<file path="src/rtl/wr_beat_accountant.sv">
// wr_beat_accountant
// Write-beat bookkeeping for the AXI write monitor. Keeps a FIFO of AW burst
// lengths, checks each W burst against the length of the burst at the FIFO
// head, and tracks the running count of beats that were accepted on AW but not
// yet seen on W. It also provides the per-AW timeout budget and the prescaled
// countdown tick used by the transaction manager.
module wr_beat_accountant #(
    parameter int MaxWrTxns    = 8,
    parameter int PrescalerDiv = 1,
    parameter int AccuCntWidth = 10
) (
    input  logic                    clk_i,
    input  logic                    rst_i,
    input  logic                    aw_hs_i,
    input  logic [7:0]              aw_len_i,
    input  logic                    w_hs_i,
    input  logic                    w_last_i,
    input  logic                    flush_i,
    output logic                    aw_stall_o,
    output logic [AccuCntWidth-1:0] accum_burst_length_o,
    output logic [AccuCntWidth-1:0] txn_budget_o,
    output logic                    tick_o,
    output logic                    w_unexpected_o,
    output logic                    w_last_err_o,
    output logic                    fifo_ovf_o
);

    localparam int PtrW    = (MaxWrTxns > 1) ? $clog2(MaxWrTxns) : 1;
    localparam int CntW    = $clog2(MaxWrTxns + 1);
    localparam int PsW     = (PrescalerDiv > 1) ? $clog2(PrescalerDiv) : 1;
    localparam int PsShift = $clog2(PrescalerDiv);
    // Wide enough for accum + 256 without wrapping, whatever AccuCntWidth is.
    localparam int SumW    = ((AccuCntWidth > 8) ? AccuCntWidth : 8) + 2;

    localparam logic [SumW-1:0] AccuMax  = SumW'({AccuCntWidth{1'b1}});
    localparam logic [PtrW-1:0] PtrLast  = PtrW'(MaxWrTxns - 1);
    localparam logic [CntW-1:0] CntFull  = CntW'(MaxWrTxns);
    localparam logic [PsW-1:0]  PsLast   = PsW'(PrescalerDiv - 1);

    // Clamp a wide intermediate to the largest value the counter can hold.
    function automatic logic [AccuCntWidth-1:0] sat_accu(input logic [SumW-1:0] v);
        if (v > AccuMax) begin
            return '1;
        end
        return v[AccuCntWidth-1:0];
    endfunction

    // FIFO pointers wrap at MaxWrTxns, which need not be a power of two.
    function automatic logic [PtrW-1:0] next_ptr(input logic [PtrW-1:0] p);
        if (p == PtrLast) begin
            return '0;
        end
        return p + 1'b1;
    endfunction

    logic [7:0]              r_mem [MaxWrTxns];
    logic [PtrW-1:0]         r_wr_ptr;
    logic [PtrW-1:0]         r_rd_ptr;
    logic [CntW-1:0]         r_count;
    logic [7:0]              r_beat_cnt;
    logic [AccuCntWidth-1:0] r_accum;
    logic [PsW-1:0]          r_ps_cnt;
    logic                    r_tick;
    logic                    r_w_unexp;
    logic                    r_w_last_err;
    logic                    r_fifo_ovf;

    logic                    w_empty;
    logic                    w_full;
    logic                    w_w_acc;
    logic [7:0]              w_head_len;
    logic                    w_end_cnt;
    logic                    w_burst_end;
    logic                    w_pop;
    logic                    w_push;
    logic                    w_bypass;
    logic                    w_wr_en;
    logic                    w_rd_en;
    logic                    w_ovf_evt;
    logic [SumW-1:0]         w_sum;
    logic [SumW-1:0]         w_accum_raw;
    logic [SumW-1:0]         w_budget_raw;

    // Burst tracking, FIFO steering, accumulator and budget arithmetic.
    always_comb begin
        w_empty      = (r_count == '0);
        w_full       = (r_count == CntFull);
        // A W beat is only accounted when some burst (stored or arriving now) owns it.
        w_w_acc      = w_hs_i && (!w_empty || aw_hs_i);
        w_head_len   = w_empty ? aw_len_i : r_mem[r_rd_ptr];
        w_end_cnt    = (r_beat_cnt == w_head_len);
        w_burst_end  = w_end_cnt || w_last_i;
        w_pop        = w_w_acc && w_burst_end;
        // A full FIFO still accepts an AW when the head leaves in the same cycle.
        w_push       = aw_hs_i && (!w_full || w_pop);
        w_ovf_evt    = aw_hs_i && w_full && !w_pop;
        // Single-beat burst arriving on AW and W together never needs storage.
        w_bypass     = w_empty && w_push && w_pop;
        w_wr_en      = w_push && !w_bypass;
        w_rd_en      = w_pop && !w_bypass;

        w_sum        = SumW'(r_accum) + (aw_hs_i ? (SumW'(aw_len_i) + 1'b1) : '0);
        w_accum_raw  = (w_w_acc && (w_sum != '0)) ? (w_sum - 1'b1) : w_sum;

        w_budget_raw = ((SumW'(r_accum) + SumW'(aw_len_i) + 1'b1) >> PsShift) + 1'b1;
    end

    // Length storage; contents are meaningless outside the valid window.
    always_ff @(posedge clk_i) begin
        if (w_wr_en && !flush_i && !rst_i) begin
            r_mem[r_wr_ptr] <= aw_len_i;
        end
    end

    // Control state: pointers, counters, error pulses and the sticky overflow flag.
    always_ff @(posedge clk_i) begin
        if (rst_i || flush_i) begin
            r_wr_ptr     <= '0;
            r_rd_ptr     <= '0;
            r_count      <= '0;
            r_beat_cnt   <= '0;
            r_accum      <= '0;
            r_ps_cnt     <= '0;
            r_tick       <= 1'b0;
            r_w_unexp    <= 1'b0;
            r_w_last_err <= 1'b0;
            r_fifo_ovf   <= 1'b0;
        end else begin
            if (w_wr_en) begin
                r_wr_ptr <= next_ptr(r_wr_ptr);
            end
            if (w_rd_en) begin
                r_rd_ptr <= next_ptr(r_rd_ptr);
            end
            if (w_wr_en && !w_rd_en) begin
                r_count <= r_count + 1'b1;
            end else if (!w_wr_en && w_rd_en) begin
                r_count <= r_count - 1'b1;
            end

            if (w_w_acc) begin
                r_beat_cnt <= w_burst_end ? 8'd0 : (r_beat_cnt + 8'd1);
            end

            r_accum      <= sat_accu(w_accum_raw);

            r_ps_cnt     <= (r_ps_cnt == PsLast) ? '0 : (r_ps_cnt + 1'b1);
            r_tick       <= (r_ps_cnt == PsLast);

            r_w_unexp    <= w_hs_i && w_empty && !aw_hs_i;
            r_w_last_err <= w_w_acc && (w_end_cnt != w_last_i);

            if (w_ovf_evt) begin
                r_fifo_ovf <= 1'b1;
            end
        end
    end

    assign aw_stall_o           = w_full;
    assign accum_burst_length_o = r_accum;
    assign txn_budget_o         = sat_accu(w_budget_raw);
    assign tick_o               = r_tick;
    assign w_unexpected_o       = r_w_unexp;
    assign w_last_err_o         = r_w_last_err;
    assign fifo_ovf_o           = r_fifo_ovf;

endmodule

</file>
<file path="config.mk">
export PLATFORM = asap7
export DESIGN_NAME = wr_beat_accountant
export DESIGN_NICKNAME = d
export VERILOG_FILES = /design/src/rtl/wr_beat_accountant.sv
export SDC_FILE = /design/constraint.sdc
export NUM_CORES = 1
export LEC_CHECK = 0
export BUFFER_PORTS_ARGS = -buffer_cell BUFx3_ASAP7_75t_R
export CORE_AREA = 2.5 2.5 17.4 17.6
export CORNER = BC
export DETAILED_ROUTE_END_ITERATION = 10
export DIE_AREA = 0 0 19.9 20.1
export HOLD_SLACK_MARGIN = 5.0
export PLACE_DENSITY = 0.65
export SETUP_SLACK_MARGIN = 50.0
export SLEW_MARGIN = 20
export SYNTH_ARGS = -nofsm -noshare
export SYNTH_HDL_FRONTEND = slang
export SYNTH_SLANG_ARGS = --single-unit
</file>
<file path="constraint.sdc">
# times in ps, capacitances in fF
create_clock -name clk_i -period 550 [get_ports clk_i]
set_clock_uncertainty 5 [all_clocks]
set_input_delay 55 -clock clk_i [delete_from_list [all_inputs] [get_ports clk_i]]
set_output_delay 55 -clock clk_i [all_outputs]
set_load 3 [all_outputs]
</file>
==> impl_metrics.yaml, run 1 <==
yosys:
  synth-seq-area-share_pct: 29.7
  synthFlopType: "DFFHQNx1"
  yosys_register_bits: 100
  async_flop_share_pct: 0
  synthDistinctLibCells: 43
  yosys_warnings: 1
  syn_inst: 779
  syn_nets: 801
  syn_area_per_cell_sq_um: 0.126
  synth_area_sq_um: 98.1
global_routing:
  groute.layer.m3.usage_pct: 13.4
  grt_util_m4_pct: 2.57
  grt_pass1_vias: 6395
  grt_use_total_pct: 6.43
  m2_usage_pct: 14.0
  grt_max_degree: 65
  grt_pass1_wl_um: 3340
  top_usage_layer: "M2"
  grt-ovfl-total: 0
layout:
  syn_to_final_growth_pct: 3.63
  n_antenna_cell: 0
  final_util_pct: 46.1
  drive_gt1_share_pct: 32.4
  fill_cells: 1060
  final_nets: 803
  finalInstanceArea_sq_um: 102
  layoutNonFillerInstCount: 896
die:
  pin_count: 39
  die_h_um: 20.1
  rows: 55
  die_x_um: 19.9
  start_util_pct: 44.5
  core-area_sq_um: 221
  dieArea_sq_um: 400
route:
  routed-wl-m4_um: 218
  first_iter_violations: 237
  route.m3.wl_um: 1100
  wl_m2_um: 819
  avgViaCountPerCell: 7.86
  routed-via-count: 7040
  routed_wl_um: 2180
  wl_per_cell_um: 2.43
  drtPass1Iterations: 3
  drc: 0
  postRouteAntennaNets: 0
clock_network:
  hold_buffers: 0
  cts_setup_buffers: 0
  clkTransAtPathRegs_ps: 22
  cts.sinks: 100
  cts_tree: "built"
  h-tree-depth: 3
  cts_max_path_buffers: 2
  numCtsBuffers: 9
  clk_latency_ps: 52
  cts_resized: 0
  cts_root_buf: "BUFx4"
power_and_ir_drop:
  p_per_area_nw_per_um2: 6640
  p_seq_share_pct: 45.6
  p_int_uw: 477
  pwr-share-comb_pct: 27.2
  p_sw_uw: 198
  p_leak_uw: 0.0702
  power_uw: 675
  swShare_pct: 29.3
  vdd_ir_drop_max_uv: 2400
  power.share.clock_pct: 27.2
placed_design:
  placed_area_sq_um: 99.6
  placed_cells: 880
  dp_hpwl_um: 1580
  gp_congestion: 0.564
  io_buffer_count: 38
timing:
  final.period_utilization_pct: 84.7
  slew_headroom_pct: 56.9
  fin_tns_setup_ps: 0
  period_minus_slack_ps: 466
  rsz0062_at_grt: "false"
  fmax_mhz: 2150
  slew_viol_final: 0
  hold_viol: 0
  tightest_slew_ps: 138
  finalSetupViolCount: 0
worst_setup_path:
  crit_path_max_fanout: 6
  crit_path_cell_trace: "XNOR2x2 -> OR3x1 -> FAx1 -> FAx1 -> INVx1 -> MAJx2 -> AO22x1 -> OA21x2 -> AO21x1 -> AO32x1 -> FAx1 -> OR2x2 -> NAND2x1 -> BUFx3"
  crit_top_cell: "FAx1"
  end_kind: "primary output"
  slowest_stage: "DFFHQNx1"
  critPathMaxStageDelay_ps: 49
  cp.arrival_ps: 406
  critPathKind: "reg2out"
  start_kind: "flip-flop"
  worst_ep_required_time_ps: 490
outcome:
  status: "complete, no violations"
flow_run:
  max_cap_violations: 0
hold_path:
  hold_class: "in2reg"
## placed cells by master, fill, tap and decap left out, types with 6 or more instances in the layout
| master | n |
|---|---|
| XOR2x2 | 6 |
| NAND2x1 | 54 |
| XNOR2x2 | 32 |
| OR4x1 | 6 |
| AOI21x1 | 32 |
| AND2x2 | 25 |
| DFFHQNx1 | 99 |
| AND5x1 | 6 |
| BUFx4 | 9 |
| OA21x2 | 27 |
| OR2x2 | 17 |
| BUFx3 | 40 |
| AND3x1 | 62 |
| OR3x1 | 18 |
| AND4x1 | 46 |
| NOR2x1 | 19 |
| AO21x1 | 57 |
| OA211x2 | 24 |
| FAx1 | 8 |
| OA31x2 | 8 |
| AO21x2 | 36 |
| XNOR2x1 | 6 |
| MAJx2 | 7 |
| INVx1 | 81 |
| OAI21x1 | 19 |
## flip-flops by register name, summed over array words and instances (netlist names), named ones only
| signal | count |
|---|---|
| w_unexpected_o | 1 |
| w_last_err_o | 1 |
| r_beat_cnt | 8 |
| r_wr_ptr | 3 |
| accum_burst_length_o | 10 |
| tick_o | 1 |
| r_count | 4 |
| r_ps_cnt | 1 |
| r_mem | 64 |
| fifo_ovf_o | 1 |
| r_rd_ptr | 3 |
## worst paths after layout
kind / slack (ps) / cells past startpoint / end / from
max: 84 / 14 / txn_budget_o[7] / accum_burst_length_o[1]
min: 13 / 2 / w_unexpected_o / w_hs_i
max reg2reg: 101 / 10 / r_mem[1][1] / flip-flop
min reg2reg: 32 / 1 / tick_o / r_ps_cnt
## Yosys cell counts (all sizes together), types with 7 or more instances
| cell type | instances | share of area, % |
|---|---|---|
| AND2 | 26 | 2.4 |
| AND3 | 62 | 5.5 |
| AND4 | 46 | 4.8 |
| AO21 | 93 | 8.8 |
| AOI21 | 32 | 3.8 |
| BUF | 51 | 5.6 |
| DFFHQN | 100 | 30 |
| FA | 8 | 1.7 |
| INV | 81 | 3.6 |
| MAJ | 7 | 0.94 |
| NAND2 | 58 | 5.4 |
| NOR2 | 19 | 1.7 |
| OA21 | 27 | 2.8 |
| OA211 | 24 | 2.9 |
| OA31 | 8 | 1.8 |
| OAI21 | 19 | 2.3 |
| OR2 | 17 | 1.5 |
| OR3 | 18 | 1.6 |
| XNOR2 | 38 | 6.3 |
## metrics by stage
step / hold slack, ps / worst slack [ps]
floorplan: 31.0 / 86.1
global placement: 31.4 / 112
detailed placement: 31.7 / 106
CTS: 11.4 / 83.4
global route: 9.88 / 70.6
finish: 13.2 / 84.3
## power groups by stage
stage | Clock [uW] | Sequential (uW) | Combinational (uW)
2_1_floorplan | 0 | 317 | 160
3_3_place_gp | 0 | 319 | 181
3_5_place_dp | 0 | 319 | 182
4_1_cts | 184 | 308 | 183
5_1_grt | 191 | 309 | 190
6_report | 183 | 308 | 183
## layer usage
layer | share of wire [%] | vias up
M1 | - | 2678
M2 | 38 | 3943
M3 | 50 | 384
M4 | 10 | 33
M5 | 1.8 | 2
M6 | 0 | 0
M7 | 0 | -
## area by class of cell
class	count	area, sq um	share of cell area [%]
repair buffers	42	3.79	3.73
clock inverters	1	0.102	0.100
inverters	81	3.54	3.49
well taps	110	3.21	3.16
tie cells	1	0.0437	0.0430
clock buffers	15	1.92	1.89
flip-flops and latches	100	29.2	28.7
multi-input cells	546	59.8	58.9
## kinds of logic after synthesis
family,count (synthesis),synth area share (%)
xor+xnor,44,7.29
fa+ha+maj,15,2.60
compound gates,217,24.5
buf+inv,132,9.20
flops,100,29.7
other cells,1,0.0446
simple gates,270,26.6
## worst max-delay path: cells and delay by family (launching register included)
kind                       cells  cell delay, ps
adders and majority gates      4              91
AOI/OAI and AO/OA              4              78
and+or+nand+nor                3              71
DFF                            1              49
buffers and inverters          2              31
xor gates and xnor gates       1              31
Note: power is estimated with default switching activity, not from simulation.
==> inputs of run 2 (changes only) <==
Clock period 550 ps to 485 ps, I/O delays scaled along.
==> impl_metrics.yaml, run 2 (synthesis results as in run 1) <==
outcome:
  status: "complete, no violations"
route:
  drc: 0
  drtPass1Iterations: 4
  first_iter_violations: 154
  routed-via-count: 6995
  avgViaCountPerCell: 7.66
  route.m3.wl_um: 1080
  wl_per_cell_um: 2.41
  routed_wl_um: 2200
  wl_m2_um: 808
  routed-wl-m4_um: 233
  postRouteAntennaNets: 0
clock_network:
  clkTransAtPathRegs_ps: 21
  h-tree-depth: 3
  cts_root_buf: "BUFx4"
  cts_tree: "built"
  cts_max_path_buffers: 2
  cts.sinks: 100
  numCtsBuffers: 9
  clk_latency_ps: 52
die:
  die_x_um: 19.9
  start_util_pct: 44.5
  die_h_um: 20.1
  pin_count: 39
  rows: 55
  dieArea_sq_um: 400
  core-area_sq_um: 221
placed_design:
  placed_cells: 887
  pre_cts_slack_ps: 53.6
  io_buffer_count: 38
  gp_congestion: 0.570
  dp_hpwl_um: 1620
power_and_ir_drop:
  p_int_uw: 520
  p_seq_share_pct: 46.9
  p_per_area_nw_per_um2: 7240
  power.share.clock_pct: 24.2
  pwr-share-comb_pct: 28.9
  p_leak_uw: 0.0720
  vdd_ir_drop_max_uv: 1920
  swShare_pct: 30.2
  p_sw_uw: 225
timing:
  hold_viol: 0
  tightest_slew_ps: 105
  period_minus_slack_ps: 437
  slew_headroom_pct: 67.1
  finalSetupViolCount: 0
  rsz0062_at_grt: "true"
  fmax_mhz: 2290
  fin_tns_setup_ps: 0
  final.period_utilization_pct: 90.0
  slew_viol_final: 0
  worst_slack_ps: 48.3
global_routing:
  top_usage_layer: "M2"
  grt_util_m4_pct: 2.57
  grt-ovfl-total: 0
  grt_use_total_pct: 6.60
  m2_usage_pct: 14.3
  grt_pass1_vias: 6465
  grt_max_degree: 37
  grt_pass1_wl_um: 3410
  groute.layer.m3.usage_pct: 13.2
layout:
  largest_register_ff_count: 64
  fill_cells: 1099
  syn_to_final_growth_pct: 4.97
  mostFrequentLayoutCell: "DFFHQNx1"
  final_util_pct: 46.7
  n_antenna_cell: 0
  drive_gt1_share_pct: 34.0
  register_area_sq_um: 29.2
  multi_input_area_sq_um: 59.9
  largest_register: "r_mem"
  layoutNonFillerInstCount: 913
  final_nets: 820
  final_cell_mix: "99 x DFFHQNx1, 81 x INVx1, 62 x AND3x1"
worst_setup_path:
  worst_ep_required_time_ps: 432
  crit_path_max_fanout: 6
  crit_top_cell: "FAx1"
  slowest_stage: "DFFHQNx1"
  critPathKind: "reg2out"
  end_kind: "primary output"
  cp.arrival_ps: 383
  critical_path.top_delay_family: "adder cells"
  start_kind: "flip-flop"
  cp_num_buf_inv: 2
  crit_path_cell_trace: "XNOR2x2 -> OR3x1 -> FAx1 -> FAx1 -> INVx1 -> MAJx2 -> AO22x2 -> OA21x2 -> AO21x1 -> AO32x1 -> FAx1 -> OR2x2 -> NAND2x1 -> BUFx3"
  critPathMaxStageDelay_ps: 47
flow_run:
  max_cap_violations: 0
hold_path:
  hold_class: "in2reg"
run 2: changes by cell type in the layout (fill, tap and decap cells not counted), sizes merged:
cell  delta
BUF     +15
INV      +2
run 2: worst register-to-register path, stage by stage (launching register included):
cell and delay (ps):
DFFHQNx1 58, AND3x1 46, AND2x4 35, OA31x2 37, XNOR2x2 25, OR5x1 45
OA21x2 27, OR3x1 22, BUFx3 31, NAND3x2 64, AO21x2 24
run 2: repair_timing:
item / CTS / global route
hold endpoints to repair: 1 / 0
hold buffers: 1 / 0
setup buffers: 5 / 4
endpoints found under the setup margin: 9 / 13
pin swaps: 10 / 8
resized for setup: 3 / 0
run 2: through the flow:
stage | total power [uW] | hold slack [ps] | area [sq um]
floorplan | 541 | 31.0 | 98.2
global placement | 569 | 31.4 | 100
detailed placement | 570 | 31.3 | 100
CTS | 746 | 9.13 | 103
global route | 765 | 6.95 | 103
finish | 745 | 9.26 | 103
run 2: power groups by stage:
stage	logic, uW	registers [uW]	clock network [uW]
after global routing	224	350	191
after global placement	207	362	0
after CTS	214	349	182
final	215	349	181
after detailed placement	208	362	0
after floorplan	182	360	0
run 2: cell type report:
cell class	instances	share of cell area [%]
Timing Repair Buffer	59	5.28
Sequential cell	100	28.3
Inverter	81	3.44
Clock buffer	13	1.42
Multi-Input combinational cell	546	58.1
Tap cell	110	3.12
Tie cell	1	0.0425
Clock inverter	3	0.212
run 2: worst paths after layout:
path	startpoint	endpoint	slack, ps	cells past startpoint
min	flush_i	r_wr_ptr[2]	9	3
max reg2reg	r_count[0]	r_mem[0][1]	58	10
max	accum_burst_length_o[1]	txn_budget_o[3]	48	14
min reg2reg	r_ps_cnt	tick_o	30	1
run 2: routing by layer:
metal  vias up  share of wire (%)
M6           2                  0
M2        3796                 37
M5           2                3.6
M3         434                 49
M7           -               0.23
M1        2713                  -
M4          48                 11
==> inputs of run 3 (changes only) <==
==> constraint.sdc (replaced) <==
# times in ps, capacitances in fF
create_clock -name clk_i -period 485 [get_ports clk_i]
set_clock_uncertainty 5 [all_clocks]
set_input_delay 0 -clock clk_i [delete_from_list [all_inputs] [get_ports clk_i]]
set_output_delay 0 -clock clk_i [all_outputs]
set_load 3 [all_outputs]
==> impl_metrics.yaml, run 3 (synthesis results as in run 1) <==
outcome:
  status: "complete, no violations"
die:
  start_util_pct: 44.5
  die_x_um: 19.9
  core-area_sq_um: 221
  dieArea_sq_um: 400
  die_h_um: 20.1
  pin_count: 39
  rows: 55
power_and_ir_drop:
  power.share.clock_pct: 24.7
  p_seq_share_pct: 46.6
  p_sw_uw: 234
  p_per_area_nw_per_um2: 7190
  power_uw: 751
  vdd_ir_drop_max_uv: 1840
  p_leak_uw: 0.0723
  swShare_pct: 31.1
  pwr-share-comb_pct: 28.7
  p_int_uw: 518
route:
  routed_wl_um: 2330
  route.m3.wl_um: 1200
  routed-via-count: 7111
  wl_per_cell_um: 2.49
  first_iter_violations: 133
  avgViaCountPerCell: 7.58
  drc: 0
  routed-wl-m4_um: 247
  drtPass1Iterations: 4
  postRouteAntennaNets: 0
  wl_m2_um: 834
layout:
  n_antenna_cell: 0
  drive_gt1_share_pct: 35.9
  mostFrequentLayoutCell: "DFFHQNx1"
  largest_register_ff_count: 64
  final_cell_mix: "99 x DFFHQNx1, 81 x INVx1, 62 x AND3x1"
  syn_to_final_growth_pct: 6.51
  final_nets: 845
  largest_register: "r_mem"
worst_setup_path:
  critPathMaxStageDelay_ps: 74
  slowest_stage: "DFFHQNx2"
  start_kind: "flip-flop"
  ff2ff_setup_slack_ps: 65
  critPathKind: "reg2reg"
  regToRegEndpoint: "r_mem[7][0]"
  r2r_cells: 13
  crit_path_max_fanout: 26
  crit_path_cell_trace: "BUFx6f -> NOR2x1 -> AO21x1 -> AO21x1 -> OR4x1 -> AND3x1 -> OR5x1 -> AOI211x1 -> OA211x2 -> BUFx3 -> AND3x1 -> BUFx2 -> AO21x1"
  cp.arrival_ps: 458
  end_kind: "flip-flop"
  critical_path.top_delay_family: "compound AO/OA/AOI/OAI gates"
  worst_ep_required_time_ps: 523
  cp_num_buf_inv: 3
  crit_top_cell: "AO21x1"
global_routing:
  grt_max_degree: 37
  grt_use_total_pct: 6.91
  grt-ovfl-total: 0
  grt_pass1_vias: 6684
  grt_pass1_wl_um: 3530
clock_network:
  cts_max_path_buffers: 2
  cts_tree: "built"
  cts.sinks: 100
  cts_root_buf: "BUFx4"
  clk_latency_ps: 52
  cts_setup_buffers: 0
  h-tree-depth: 3
  numCtsBuffers: 9
  cts_resized: 0
  hold_buffers: 38
  clkTransAtPathRegs_ps: 25
hold_path:
  hold_class: "in2reg"
  hold_start: "aw_len_i[7]"
  holdPathEnd: "r_mem[1][7]"
  hold_depth: 5
timing:
  slew_viol_final: 0
  fin_tns_setup_ps: 0
  tightest_slew_ps: 111
  hold_viol: 0
  fmax_mhz: 2380
  period_minus_slack_ps: 420
  rsz0062_at_grt: "false"
  finalSetupViolCount: 0
  final.period_utilization_pct: 86.7
  slew_headroom_pct: 65.2
placed_design:
  io_buffer_count: 38
  dp_hpwl_um: 1700
  gp_congestion: 0.586
flow_run:
  max_cap_violations: 0
## run 3: cell types whose count changed in the layout (fill, tap and decap cells not counted), moves of 2 or more
| cell | before | now |
|---|---|---|
| INVx5 | 0 | 2 |
| INVx3 | 3 | 1 |
| BUFx2 | 2 | 39 |
| BUFx3 | 53 | 44 |
| BUFx6f | 5 | 2 |
## run 3: how the worst max path moves through the flow
stage	cells past startpoint	start	end	slack (ps)
after floorplan	17	aw_hs_i	accum_burst_length_o[5]	76
after global placement	11	flip-flop	r_mem[6][3]	82
after detailed placement	11	flip-flop	r_mem[6][3]	78
after CTS	14	accum_burst_length_o[1]	txn_budget_o[5]	71
after global routing	13	flip-flop	r_mem[7][0]	56
final	13	flip-flop	r_mem[7][0]	65
## run 3: layout make-up
| type | instances | area, sq um |
|---|---|---|
| inverter | 81 | 3.54 |
| clock buffer | 12 | 1.34 |
| sequential | 100 | 29.2 |
| tie | 1 | 0.0437 |
| clock inverter | 4 | 0.394 |
| fill | 1147 | 116 |
| timing repair buffer | 84 | 6.91 |
| multi-input combinational | 546 | 59.8 |
| tap | 110 | 3.21 |
## run 3: through the flow
step / instance area [sq um] / hold slack [ps] / utilization [%] / cells / setup WS [ps]
finish: 104 / 7.11 / 47.4 / 938 / 64.6
detailed placement: 99.9 / 14.5 / 45.3 / 884 / 77.6
global placement: 99.9 / 14.6 / 45.3 / 884 / 82.4
CTS: 104 / 5.33 / 47.4 / 938 / 71.0
global route: 104 / 5.45 / 47.4 / 938 / 56.2
floorplan: 98.1 / -4.87 / - / 779 / 76.1
## run 3: worst min-delay path: stages
cell and delay (ps):
BUFx2 11, BUFx3 17, BUFx2 22, AND3x1 13
AO21x1 13
## run 3: power by group through the flow
stage | clock (uW) | sequential, uW | combinational [uW]
after floorplan | 0 | 360 | 181
final | 185 | 350 | 216
after detailed placement | 0 | 363 | 209
after global routing | 194 | 351 | 224
after CTS | 186 | 350 | 216
after global placement | 0 | 363 | 207
## run 3: metal layers
metal  vias up  GRT usage (%)
M1        2765              -
M2        3920           14.8
M3         379           14.6
M4          45           2.51
M5           2           1.45
M6           0              0
M7           -              0
